$ cat src/rtl/seg7_pkg.sv
// Shared 7-segment definitions: segment patterns, special codes, scan-slot helpers.
// Latency: n/a (constants and pure functions only).
// Backpressure: n/a.
package seg7_pkg;

    // Segment patterns, bit order {a,b,c,d,e,f,g}, active-high.
    localparam logic [6:0] SEG_0     = 7'h7E;
    localparam logic [6:0] SEG_1     = 7'h30;
    localparam logic [6:0] SEG_2     = 7'h6D;
    localparam logic [6:0] SEG_3     = 7'h79;
    localparam logic [6:0] SEG_4     = 7'h33;
    localparam logic [6:0] SEG_5     = 7'h5B;
    localparam logic [6:0] SEG_6     = 7'h5F;
    localparam logic [6:0] SEG_7     = 7'h70;
    localparam logic [6:0] SEG_8     = 7'h7F;
    localparam logic [6:0] SEG_9     = 7'h7B;
    localparam logic [6:0] SEG_BLANK = 7'h00;

    localparam logic [3:0] BLANK_CODE = 4'hF;
    localparam logic [3:0] ERR_CODE   = 4'hE;

    localparam int NUM_DIGITS = 6;

    // One sampled snapshot of the scan bus.
    typedef struct packed {
        logic [7:0] com;
        logic [6:0] seg;
        logic       dot;
    } scan_t;

    // Decoded pattern.
    typedef struct packed {
        logic [3:0] code;
        logic       is_blank;
        logic       is_err;
    } dec_t;

    // A scan slot is live when the unused selects are high and exactly one digit select is low.
    function automatic logic slot_valid(input logic [7:0] com);
        int n_low;
        n_low = 0;
        for (int i = 0; i < NUM_DIGITS; i++) begin
            if (!com[i]) n_low = n_low + 1;
        end
        return (com[7:6] == 2'b11) && (n_low == 1);
    endfunction

    // Index of the low select bit; only meaningful when slot_valid() holds.
    function automatic logic [2:0] slot_index(input logic [7:0] com);
        logic [2:0] idx;
        idx = 3'd0;
        for (int i = 0; i < NUM_DIGITS; i++) begin
            if (!com[i]) idx = 3'(i);
        end
        return idx;
    endfunction

endpackage

$ cat src/rtl/seg7_decode.sv
// Combinational 7-segment pattern to BCD decoder with blank / invalid flags.
// Latency: 0 cycles (pure combinational).
// Backpressure: none.
//   seg in  [6:0] : segment pattern {a..g}
//   dec out dec_t : {code, is_blank, is_err}
module seg7_decode
    import seg7_pkg::*;
(
    input  logic [6:0] seg,
    output dec_t       dec
);

    always_comb begin
        dec = '{code: ERR_CODE, is_blank: 1'b0, is_err: 1'b1};
        case (seg)
            SEG_0:     dec = '{code: 4'd0, is_blank: 1'b0, is_err: 1'b0};
            SEG_1:     dec = '{code: 4'd1, is_blank: 1'b0, is_err: 1'b0};
            SEG_2:     dec = '{code: 4'd2, is_blank: 1'b0, is_err: 1'b0};
            SEG_3:     dec = '{code: 4'd3, is_blank: 1'b0, is_err: 1'b0};
            SEG_4:     dec = '{code: 4'd4, is_blank: 1'b0, is_err: 1'b0};
            SEG_5:     dec = '{code: 4'd5, is_blank: 1'b0, is_err: 1'b0};
            SEG_6:     dec = '{code: 4'd6, is_blank: 1'b0, is_err: 1'b0};
            SEG_7:     dec = '{code: 4'd7, is_blank: 1'b0, is_err: 1'b0};
            SEG_8:     dec = '{code: 4'd8, is_blank: 1'b0, is_err: 1'b0};
            SEG_9:     dec = '{code: 4'd9, is_blank: 1'b0, is_err: 1'b0};
            SEG_BLANK: dec = '{code: BLANK_CODE, is_blank: 1'b1, is_err: 1'b0};
            default:   dec = '{code: ERR_CODE, is_blank: 1'b0, is_err: 1'b1};
        endcase
    end

endmodule

$ cat src/rtl/seg_scan_decoder.sv
// Scan-bus monitor: syncs com/seg/seg_dot, accepts settled slots, rebuilds HH:MM:SS frames.
// Latency: input change -> accept 2+SETTLE cycles; accept -> frame_valid 1 cycle.
// Backpressure: none; frames are strobed, outputs hold until the next complete frame.
//   clock, reset(active-low async) | com[7:0], seg[6:0], seg_dot, clr_err in
//   digits[23:0], blank_mask[5:0], dot_mask[5:0], frame_valid, decode_err, display_lost out
module seg_scan_decoder
    import seg7_pkg::*;
#(
    parameter int SETTLE  = 4,
    parameter int TIMEOUT = 200000
) (
    input  logic        clock,
    input  logic        reset,
    input  logic [7:0]  com,
    input  logic [6:0]  seg,
    input  logic        seg_dot,
    input  logic        clr_err,
    output logic [23:0] digits,
    output logic [5:0]  blank_mask,
    output logic [5:0]  dot_mask,
    output logic        frame_valid,
    output logic        decode_err,
    output logic        display_lost
);

    localparam int SW = $clog2(SETTLE + 1);
    localparam int TW = $clog2(TIMEOUT + 1);
    localparam logic [SW-1:0] SETTLE_C  = SW'(SETTLE);
    localparam logic [SW-1:0] SETTLE_M1 = SW'(SETTLE - 1);
    localparam logic [TW-1:0] TIMEOUT_C = TW'(TIMEOUT);

    scan_t           sync1_q, sync1_d, sync2_q, sync2_d, prev_q, prev_d;
    logic [SW-1:0]   settle_q, settle_d;
    logic [TW-1:0]   to_q, to_d;
    logic [5:0][3:0] stage_dig_q, stage_dig_d;
    logic [5:0]      stage_blank_q, stage_blank_d;
    logic [5:0]      stage_dot_q, stage_dot_d;
    logic [5:0]      mask_q, mask_d;
    logic [5:0][3:0] digits_q, digits_d;
    logic [5:0]      blank_mask_q, blank_mask_d;
    logic [5:0]      dot_mask_q, dot_mask_d;
    logic            frame_valid_q, frame_valid_d;
    logic            decode_err_q, decode_err_d;
    logic            display_lost_q, display_lost_d;

    logic            cur_valid, changed, accept;
    logic [2:0]      slot;
    dec_t            dec;

    seg7_decode u_dec (
        .seg (sync2_q.seg),
        .dec (dec)
    );

    always_comb begin
        sync1_d        = '{com: com, seg: seg, dot: seg_dot};
        sync2_d        = sync1_q;
        prev_d         = sync2_q;
        settle_d       = settle_q;
        to_d           = to_q;
        stage_dig_d    = stage_dig_q;
        stage_blank_d  = stage_blank_q;
        stage_dot_d    = stage_dot_q;
        mask_d         = mask_q;
        digits_d       = digits_q;
        blank_mask_d   = blank_mask_q;
        dot_mask_d     = dot_mask_q;
        frame_valid_d  = 1'b0;
        display_lost_d = display_lost_q;
        accept         = 1'b0;

        cur_valid = slot_valid(sync2_q.com);
        slot      = slot_index(sync2_q.com);
        changed   = (sync2_q != prev_q);

        // Stability counter saturates at SETTLE so a held slot fires exactly once.
        if (!cur_valid) begin
            settle_d = '0;
        end else if (changed) begin
            settle_d = SW'(1);
            accept   = (SETTLE == 1);
        end else if (settle_q < SETTLE_C) begin
            settle_d = settle_q + 1'b1;
            accept   = (settle_q == SETTLE_M1);
        end

        if (accept) begin
            stage_dig_d[slot]   = dec.code;
            stage_blank_d[slot] = dec.is_blank;
            stage_dot_d[slot]   = sync2_q.dot;
            mask_d[slot]        = 1'b1;
            to_d                = '0;
            display_lost_d      = 1'b0;
        end else if (to_q != TIMEOUT_C) begin
            to_d = to_q + 1'b1;
        end

        // A stale partial frame is discarded once the display is declared lost.
        if (!accept && (to_d == TIMEOUT_C)) begin
            mask_d         = '0;
            display_lost_d = 1'b1;
        end

        // Publish straight from next-state staging so the completing digit is included.
        if (accept && (mask_d == 6'h3F)) begin
            frame_valid_d = 1'b1;
            digits_d      = stage_dig_d;
            blank_mask_d  = stage_blank_d;
            dot_mask_d    = stage_dot_d;
            mask_d        = '0;
        end

        // Set wins over a coincident clear.
        decode_err_d = (accept && dec.is_err) || (decode_err_q && !clr_err);
    end

    always_ff @(posedge clock or negedge reset) begin
        if (!reset) begin
            sync1_q        <= '0;
            sync2_q        <= '0;
            prev_q         <= '0;
            settle_q       <= '0;
            to_q           <= '0;
            stage_dig_q    <= '0;
            stage_blank_q  <= '0;
            stage_dot_q    <= '0;
            mask_q         <= '0;
            digits_q       <= '0;
            blank_mask_q   <= '0;
            dot_mask_q     <= '0;
            frame_valid_q  <= 1'b0;
            decode_err_q   <= 1'b0;
            display_lost_q <= 1'b0;
        end else begin
            sync1_q        <= sync1_d;
            sync2_q        <= sync2_d;
            prev_q         <= prev_d;
            settle_q       <= settle_d;
            to_q           <= to_d;
            stage_dig_q    <= stage_dig_d;
            stage_blank_q  <= stage_blank_d;
            stage_dot_q    <= stage_dot_d;
            mask_q         <= mask_d;
            digits_q       <= digits_d;
            blank_mask_q   <= blank_mask_d;
            dot_mask_q     <= dot_mask_d;
            frame_valid_q  <= frame_valid_d;
            decode_err_q   <= decode_err_d;
            display_lost_q <= display_lost_d;
        end
    end

    assign digits       = digits_q;
    assign blank_mask   = blank_mask_q;
    assign dot_mask     = dot_mask_q;
    assign frame_valid  = frame_valid_q;
    assign decode_err   = decode_err_q;
    assign display_lost = display_lost_q;

endmodule

$ cat config.mk
export PLATFORM = ihp-sg13g2
export DESIGN_NAME = seg_scan_decoder
export DESIGN_NICKNAME = d
export VERILOG_FILES = /design/src/rtl/seg7_pkg.sv /design/src/rtl/seg7_decode.sv /design/src/rtl/seg_scan_decoder.sv
export SDC_FILE = /design/constraint.sdc
export NUM_CORES = 1
export LEC_CHECK = 0
export ABC_AREA = 0
export BUFFER_PORTS_ARGS = -buffer_cell sg13g2_buf_2
export CORE_UTILIZATION = 35
export DETAILED_ROUTE_END_ITERATION = 12
export PLACE_DENSITY = 0.53
export SYNTH_ARGS = -nofsm -noshare
export SYNTH_HDL_FRONTEND = slang
export SYNTH_SLANG_ARGS = --single-unit
export TNS_END_PERCENT = 5
$ cat constraint.sdc
create_clock -name clock -period 2.5 [get_ports clock]
set_clock_uncertainty 0.2 [all_clocks]
set_input_delay 0.25 -clock clock [delete_from_list [all_inputs] [get_ports clock]]
set_output_delay 0.25 -clock clock [all_outputs]
set_load 0.02 [all_outputs]
* Word level (Yosys, flattened, before mapping)
Index checks and enable logic that the tools add are counted.
** Word-level totals
- Bits in registers :: 150
- Bits of input ports :: 19
- Output and inout port bits :: 39
- Word-level logic and storage cells :: 107
** Operators by class
- $add $sub $neg :: 7
- Magnitude comparators :: 3
- Equality and inequality tests :: 18
- Muxes and demuxes :: 36
- Bitwise gates (word level) :: 1
- Reductions and logical operators :: 11
** Operators by type and width (number)
- $add 32x2->32 const B :: 5
- $mux 32 :: 5
- $pmux 6 s11 :: 1
- $eq 7x7->1 const B :: 8
- $mux 18 :: 2
- $eq 32x2->1 const B :: 1
- $mux 6 :: 5
- $bwmux 24 :: 1
- $mux 24 :: 1
- $mux 3 :: 7
- $add 18x1->18 const B :: 1
- $eq 18x18->1 const B :: 1
- $ne 18x18->1 const B :: 1
- $ne 16x16->1 :: 1
- $eq 7x6->1 const B :: 2
- $bwmux 6 :: 2
- $demux 4 s3 :: 1
- $mux 1 :: 9
- $logic_not 7->1 :: 1
- $eq 6x6->1 const B :: 1
- $logic_and 1x1->1 :: 6
- $or 6x6->6 :: 1
- $lt 3x4->1 const B :: 1
- $mux 4 :: 1
- other kinds (10) :: 11

* Longest topological paths before layout
Gate-level depths: netlist of the first run.
- Depth in word-level cells :: 21
- Mapped depth :: 10
- Depth with buffers taken out :: 7

* Cells and area by module
A second synthesis of the first run with hierarchy kept.
** Second synthesis, totals
- Cell total of the unflattened synthesis :: 441
- Area, all modules :: 11131.2 um^2
** Modules (own cells, without submodules)
- seg_scan_decoder :: times used 1, cells each 404, area an instance 10723.0 um^2, sequential area each 7348.3 um^2
- seg7_decode :: times used 1, cells each 37, area an instance 408.2 um^2, sequential area each 0.0 um^2

* Worst setup path before layout of the first run
OpenSTA, ideal clock, no wires.
- Path type :: register to register
- Start point :: register sync2_q, in the netlist prev_d[3]
- End point :: register digits_q, in the netlist digits[1]
- Setup time :: 0.122 ns
- Data arrival time :: 1.660 ns
- Required time :: 2.178 ns
- Slack :: 0.518 ns
- Stages on the path, launching flop included :: 9
- Buffers on the path :: 1
- Period minus slack after synthesis :: 1.982 ns
- Path through :: dfrbpq_1 > buf_16 > xor2_1 > nor4_2 > nand4_1 > or3_1 > nor4_2 > mux2_2 > mux2_1
** RTL lines
- start, declared :: line seg_scan_decoder.sv:32 : scan_t sync1_q, sync1_d, sync2_q, sync2_d, prev_q, prev_d;
- start signal, assigned :: line seg_scan_decoder.sv:136 : sync2_q <= sync2_d;
- end signal, assigned :: line seg_scan_decoder.sv:144 : digits_q <= digits_d;
- end, declared :: line seg_scan_decoder.sv:39 : logic [5:0][3:0] digits_q, digits_d;

==> results of run 1 <==
-- worst max-delay path: stages (launching register included) --
cell	delay, ns
dfrbpq_1	0.27
xor2_1	0.12
nor4_2	0.14
nand4_1	0.31
or3_1	0.26
nor4_2	0.15
buf_1	0.24
mux2_2	0.23
mux2_1	0.13
-- how the worst min path moves through the flow --
stage / cells past startpoint / slack [ns] / end
after floorplan: 0 / -0.02 / prev_d[0]
after global placement: 0 / -0.02 / prev_d[15]
after detailed placement: 0 / -0.02 / prev_d[7]
after CTS: 0 / 0.002 / prev_d[5]
after global routing: 0 / 0.0003 / prev_d[5]
final: 0 / -0.006 / prev_d[5]
-- cells in the mapped netlist, drive strengths merged --
master	instances
dfrbpq	150
mux2	73
buf	33
nor2	31
xor2	28
nand3	16
nor3	16
nand2	13
nor2b	13
and2	10
inv	10
nand4	10
nor4	10
xnor2	9
a21oi	8
nand2b	6
o21ai	6
a21o	4
a22oi	4
or3	4
and4	2
or2	2
or4	2
a221oi	1
and3	1
nand3b	1
-- layer usage --
layer	share of wire [%]	track usage, %	vias to the layer above
Metal1	-	-	2022
Metal2	53	12.9	1712
Metal3	46	8.98	28
Metal4	0.62	0.0289	0
Metal5	0	0	-
-- where the power goes --
group | switching (uW) | internal (uW)
clock network | 817 | 1910
logic | 69.5 | 64.3
registers | 16.0 | 3260
-- final cells by class --
cell class	count	area, um^2	area share [%]
timing repair buffer	131	1360	9.90
sequential	150	7350	53.5
clock buffer	49	1500	10.9
clock inverter	10	54.4	0.396
multi-input combinational	270	3420	24.9
inverter	10	54.4	0.396
-- cells by family after synthesis --
| logic type | Yosys count | synth area share (%) |
|---|---|---|
| compound gates | 23 | 2.10 |
| xor+xnor | 37 | 4.79 |
| buf+inv | 43 | 3.90 |
| flops | 150 | 65.6 |
| mux | 73 | 11.9 |
| simple gates | 137 | 11.7 |
-- flip-flops by register name, indices dropped and copies added, names as in the netlist, 3 cells and up --
register and count:
blank_mask 6, stage_dot_q 6, sync1_q 16, to_q 18, digits 24, stage_dig_q 24
stage_blank_q 6, settle_q 3, mask_q 6, prev_q 16, dot_mask 6, prev_d 16
-- through the flow --
step | hold WS (ns) | cell area (um^2) | std cells | utilization (%)
floorplan | -0.0164 | 11200 | 463 | -
global placement | -0.0160 | 11700 | 530 | 37.6
detailed placement | -0.0158 | 11700 | 530 | 37.6
CTS | 0.00170 | 13700 | 620 | 44.3
global route | 0.000306 | 13700 | 620 | 44.3
finish | -0.00610 | 13700 | 620 | 44.3
==> results.md, run 1 <==
- Dpl hpwl: 12.4 mm
- DRT Pass-1 Iters: 4
- #FFs+latches synth: 150
- Slew HR: 85.1%
- Clock root buffer: buf_8
- Post-synth top area share: 65.6%
- Row cnt: 46
- Synth area leader: dfrbpq_1
- FF-to-FF End: digits[1]
- Routability congestion estimate: 0.490
- Max_cap viols: 0
- Most common cell after layout, fill and taps aside: dfrbpq_1
- Fin crit period: 2.17 ns
- Global-route wire length before repair: around 28 mm
- Sequential share of the synthesized area: 65.6%
- Post-CTS setup buffers: 0
- Post-synthesis cell type count: 34
- Most frequent cells in the layout: 150 x dfrbpq_1, 67 x mux2_1, 59 x buf_2
- Crit share post-route: roughly 87%
- DR WL Metal4: 110 um
- Synth-to-Final Area Change: 22.6%
- Wl on Metal2: 9.39 mm
- Routed len/inst: about 28 um
- Pins over their fanout limit: 1
- Vias in the first global route: between 4000 and 5000
- # setup viols final: 0
- Worst Path Required: 2.55 ns
- CTS sink cnt: 150
- RR Startpoint: prev_d[0]
- CTS tree: done
- Max Fclk: 461 MHz
- Crit Path Class: reg -> reg
- Num CTS Buffers: 49
- Ant diodes: 0
- Worst setup EP type: register
- Crit path capture: digits[1]
- R2r worst-path depth: 8
- I/O pin cnt: between 50 and 60
- Starting density of the core: 36.1%
- Via-to-Cell Ratio: 6.07
- Clock slew at reported path FFs: 0.03 ns
- Hold Buf Count CTS: 31
- Filler instances: between 1500 and 2000
- Reg2reg setup slack: approximately 0.33 ns
- H-tree Lvls: 5
- DR iter-0 viols: 156
- Syn_nets: 482
- Failing checks: negative hold slack, max-fanout violations
- Design Power: 6130 uW
- Power Dens Cells: 446 mW/mm^2
- Mapped Cells: roughly 460
- RSZ-0062 raised after global routing: false
- Vias: 3762
- HP Start: sync1_q[5]
- Die ar.: 0.0458 mm^2
- Outcome: finished with violations
- Setup ws final: 0.331 ns
- Peak VDD IR: 4.05 mV
- Worst Hold Class: reg -> reg
- Port-buffer cells: 57
- Worst-margin pin slew: 0.375 ns
- Global-route usage over all layers: 5.39%
- Max-slew violation count: 0
- Die H: 214 um
- Metal3 wire length: around 8 mm
- Startpoint types: register
- Synth area leaders: dfrbpq_1 66%, mux2_1 11%, xor2_1 3.6%
- Crit path DAT: 2.22 ns
- DP Worst Slack: 0.318 ns
- Nets: 631
- Total core area: around 0.031 mm^2
- Leakage: 1.19 uW
- Grt ovf: 0
- Fin. Hold Viols: 2
- Synth Cell Area: 0.0112 mm^2
- Antenna violations before repair: 0
- Share of post-route cells with drive strength above 1: 20.2%
- Largest net degree at the start of global routing: 17
- Longest Clk Path Bufs: 3
- Crit path from: prev_d[0]
- Chip width: ~210 um
- Setup TNS: 0 ns
- Detailed Route WL: 17.7 mm
- PostCTS Resize Cnt: 0
- Crit Path Max Fanout: 8
- Residual DRC: 0
- Avg Cell Area, Syn: 24.2 um^2
- Tapcells: 0
- Yosys Warn Count: 1
- Worst hold margin: -0.00610 ns
- Clock latency on the worst-skew pair: 0.37 ns
- DRT antenna net count: 0
Power figures use the tool's default switching activity.
==> run 2: changes to the inputs <==
- REMOVE_ABC_BUFFERS: default -> 1
==> run 2 against run 1 <==
  * The run still ends with negative hold slack, max-fanout violations unresolved
  * Cell count grew 0.32%
  * Via count grew 1.8%
  * Flip-flop and latch count is the same
==> results.md, run 2 (synthesis gave the netlist of run 1 again) <==
- Worst-margin pin slew: approximately 0.39 ns
- Worst Hold Class: reg -> reg
- DRT antenna net count: 0
- Crit Path Max Fanout: 8
- Die H: around 210 um
- Multi-input logic area: around 0.0034 mm^2
- Uppermost layer routed: Metal4
- Vias in the first global route: 4230
- Largest net degree at the start of global routing: 17
- Num CTS Buffers: 49
- Final Cell Area: 0.0137 mm^2
- Startpoint types: register
- Residual DRC: 0
- Max_cap viols: 0
- Max-slew violation count: 0
- Clock latency on the worst-skew pair: approximately 0.37 ns
- Peak VDD IR: 4.01 mV
- Wl on Metal2: between 9 and 10 mm
- Outcome: finished with violations
- Tapcells: 0
- DR WL Metal4: slightly above 100 um
- DRT Pass-1 Iters: 4
- Synth-to-Final Area Change: 22.3%
- Crit path DAT: roughly 2.1 ns
- Routability congestion estimate: 0.461
- Chip width: between 200 and 250 um
- Area after DPL: 0.0117 mm^2
- PostCTS Resize Cnt: 0
- Worst setup EP type: register
- Longest Clk Path Bufs: 3
- Crit share post-route: a little over 80%
- Power Dens Cells: 448 mW/mm^2
- Fin crit period: 2.06 ns
- Fin. Hold Viols: 2
- Metal3 wire length: 8.25 mm
- Clock slew at reported path FFs: 0.02 ns
- Dpl hpwl: 13.0 mm
- Pins over their fanout limit: 1
- Starting density of the core: roughly 36%
- Slew HR: 84.4%
- Max Fclk: 486 MHz
- Placed insts: 535
- Filler instances: 1751
- RSZ-0062 raised after global routing: false
- Most common cell after layout, fill and taps aside: dfrbpq_1
- Grt ovf: 0
- Ant diodes: 0
- CTS tree: done
- Via-to-Cell Ratio: 6.15
- Non-filler instance count after layout: 622
- Total core area: 0.0310 mm^2
- Row cnt: 46
- Failing checks: negative hold slack, max-fanout violations
- Port-buffer cells: 57
- H-tree Lvls: 5
- CTS sink cnt: 150
- Vias: 3828
- Die ar.: 0.0458 mm^2
- Leakage: 1.19 uW
- Nets: about 630
- # setup viols final: 0
- Most frequent cells in the layout: 150 x dfrbpq_1, 67 x mux2_1, 58 x buf_2
- Global-route wire length before repair: between 20 and 30 mm
- Worst hold margin: -0.00296 ns
- I/O pin cnt: 58
- Share of post-route cells with drive strength above 1: 19.5%
- Worst Path Required: approximately 2.6 ns
- Detailed Route WL: 18.1 mm
- Crit Path Class: reg -> reg
- Antenna violations before repair: 0
- Global-route usage over all layers: 5.61%
- Clock root buffer: buf_8
- DR iter-0 viols: 123
- Routed len/inst: between 20 and 30 um
- Sequential Area: about 0.0073 mm^2
-- run 2: cell type report --
class                           count  area share, %
Sequential cell                   150           53.6
Multi-Input combinational cell    270           25.0
Clock buffer                       49           11.0
Timing Repair Buffer              133           9.66
Clock inverter                     10          0.397
Inverter                           10          0.397
-- run 2: where the power goes --
| part | internal (uW) | switching (uW) | total, uW |
|---|---|---|---|
| Sequential | 3250 | 16.0 | 3270 |
| Combinational | 62.2 | 70.4 | 133 |
| Clock | 1910 | 830 | 2740 |
-- run 2: path summary, 6_finish.rpt --
kind	end	cells after the start	slack, ns	start
max reg2reg	blank_mask[5]	9	0.44	prev_d[0]
max	blank_mask[5]	9	0.44	prev_d[0]
min	prev_d[0]	0	-0.003	sync1_q[0]
max in group asynchronous	to_q[6]	5	1.07	reset
min reg2reg	prev_d[0]	0	-0.003	sync1_q[0]
min in group asynchronous	sync1_q[0]	2	0.30	reset
-- run 2: worst max-delay path, stage by stage, from the launching register on --
cell and delay, ns:
dfrbpq_1 0.26, xor2_1 0.12, nor4_2 0.16, nand4_1 0.18, buf_1 0.14, nor3_2 0.17
nand3_1 0.10, buf_1 0.19, buf_1 0.23, mux2_1 0.18
-- run 2: per-stage QoR --
stage / setup WS (ns) / power [uW] / util (%) / setup TNS, ns
after global routing: 0.223 / 6300 / 44.2 / 0
after floorplan: -0.221 / 3340 / - / -7.95
final: 0.442 / 6140 / 44.2 / 0
after global placement: 0.459 / 3400 / 37.7 / 0
after detailed placement: 0.423 / 3400 / 37.7 / 0
after CTS: 0.411 / 6170 / 44.2 / 0
-- run 2: repair_timing --
action,in CTS,in global routing
hold endpoints to repair,28,0
setup buffers,0,0
hold buffers,28,0
-- run 2: per-layer routing --
| layer | track usage [%] | vias up |
|---|---|---|
| Metal5 | 0 | - |
| Metal4 | 0 | 0 |
| Metal3 | 9.31 | 24 |
| Metal2 | 13.5 | 1789 |
| Metal1 | - | 2015 |
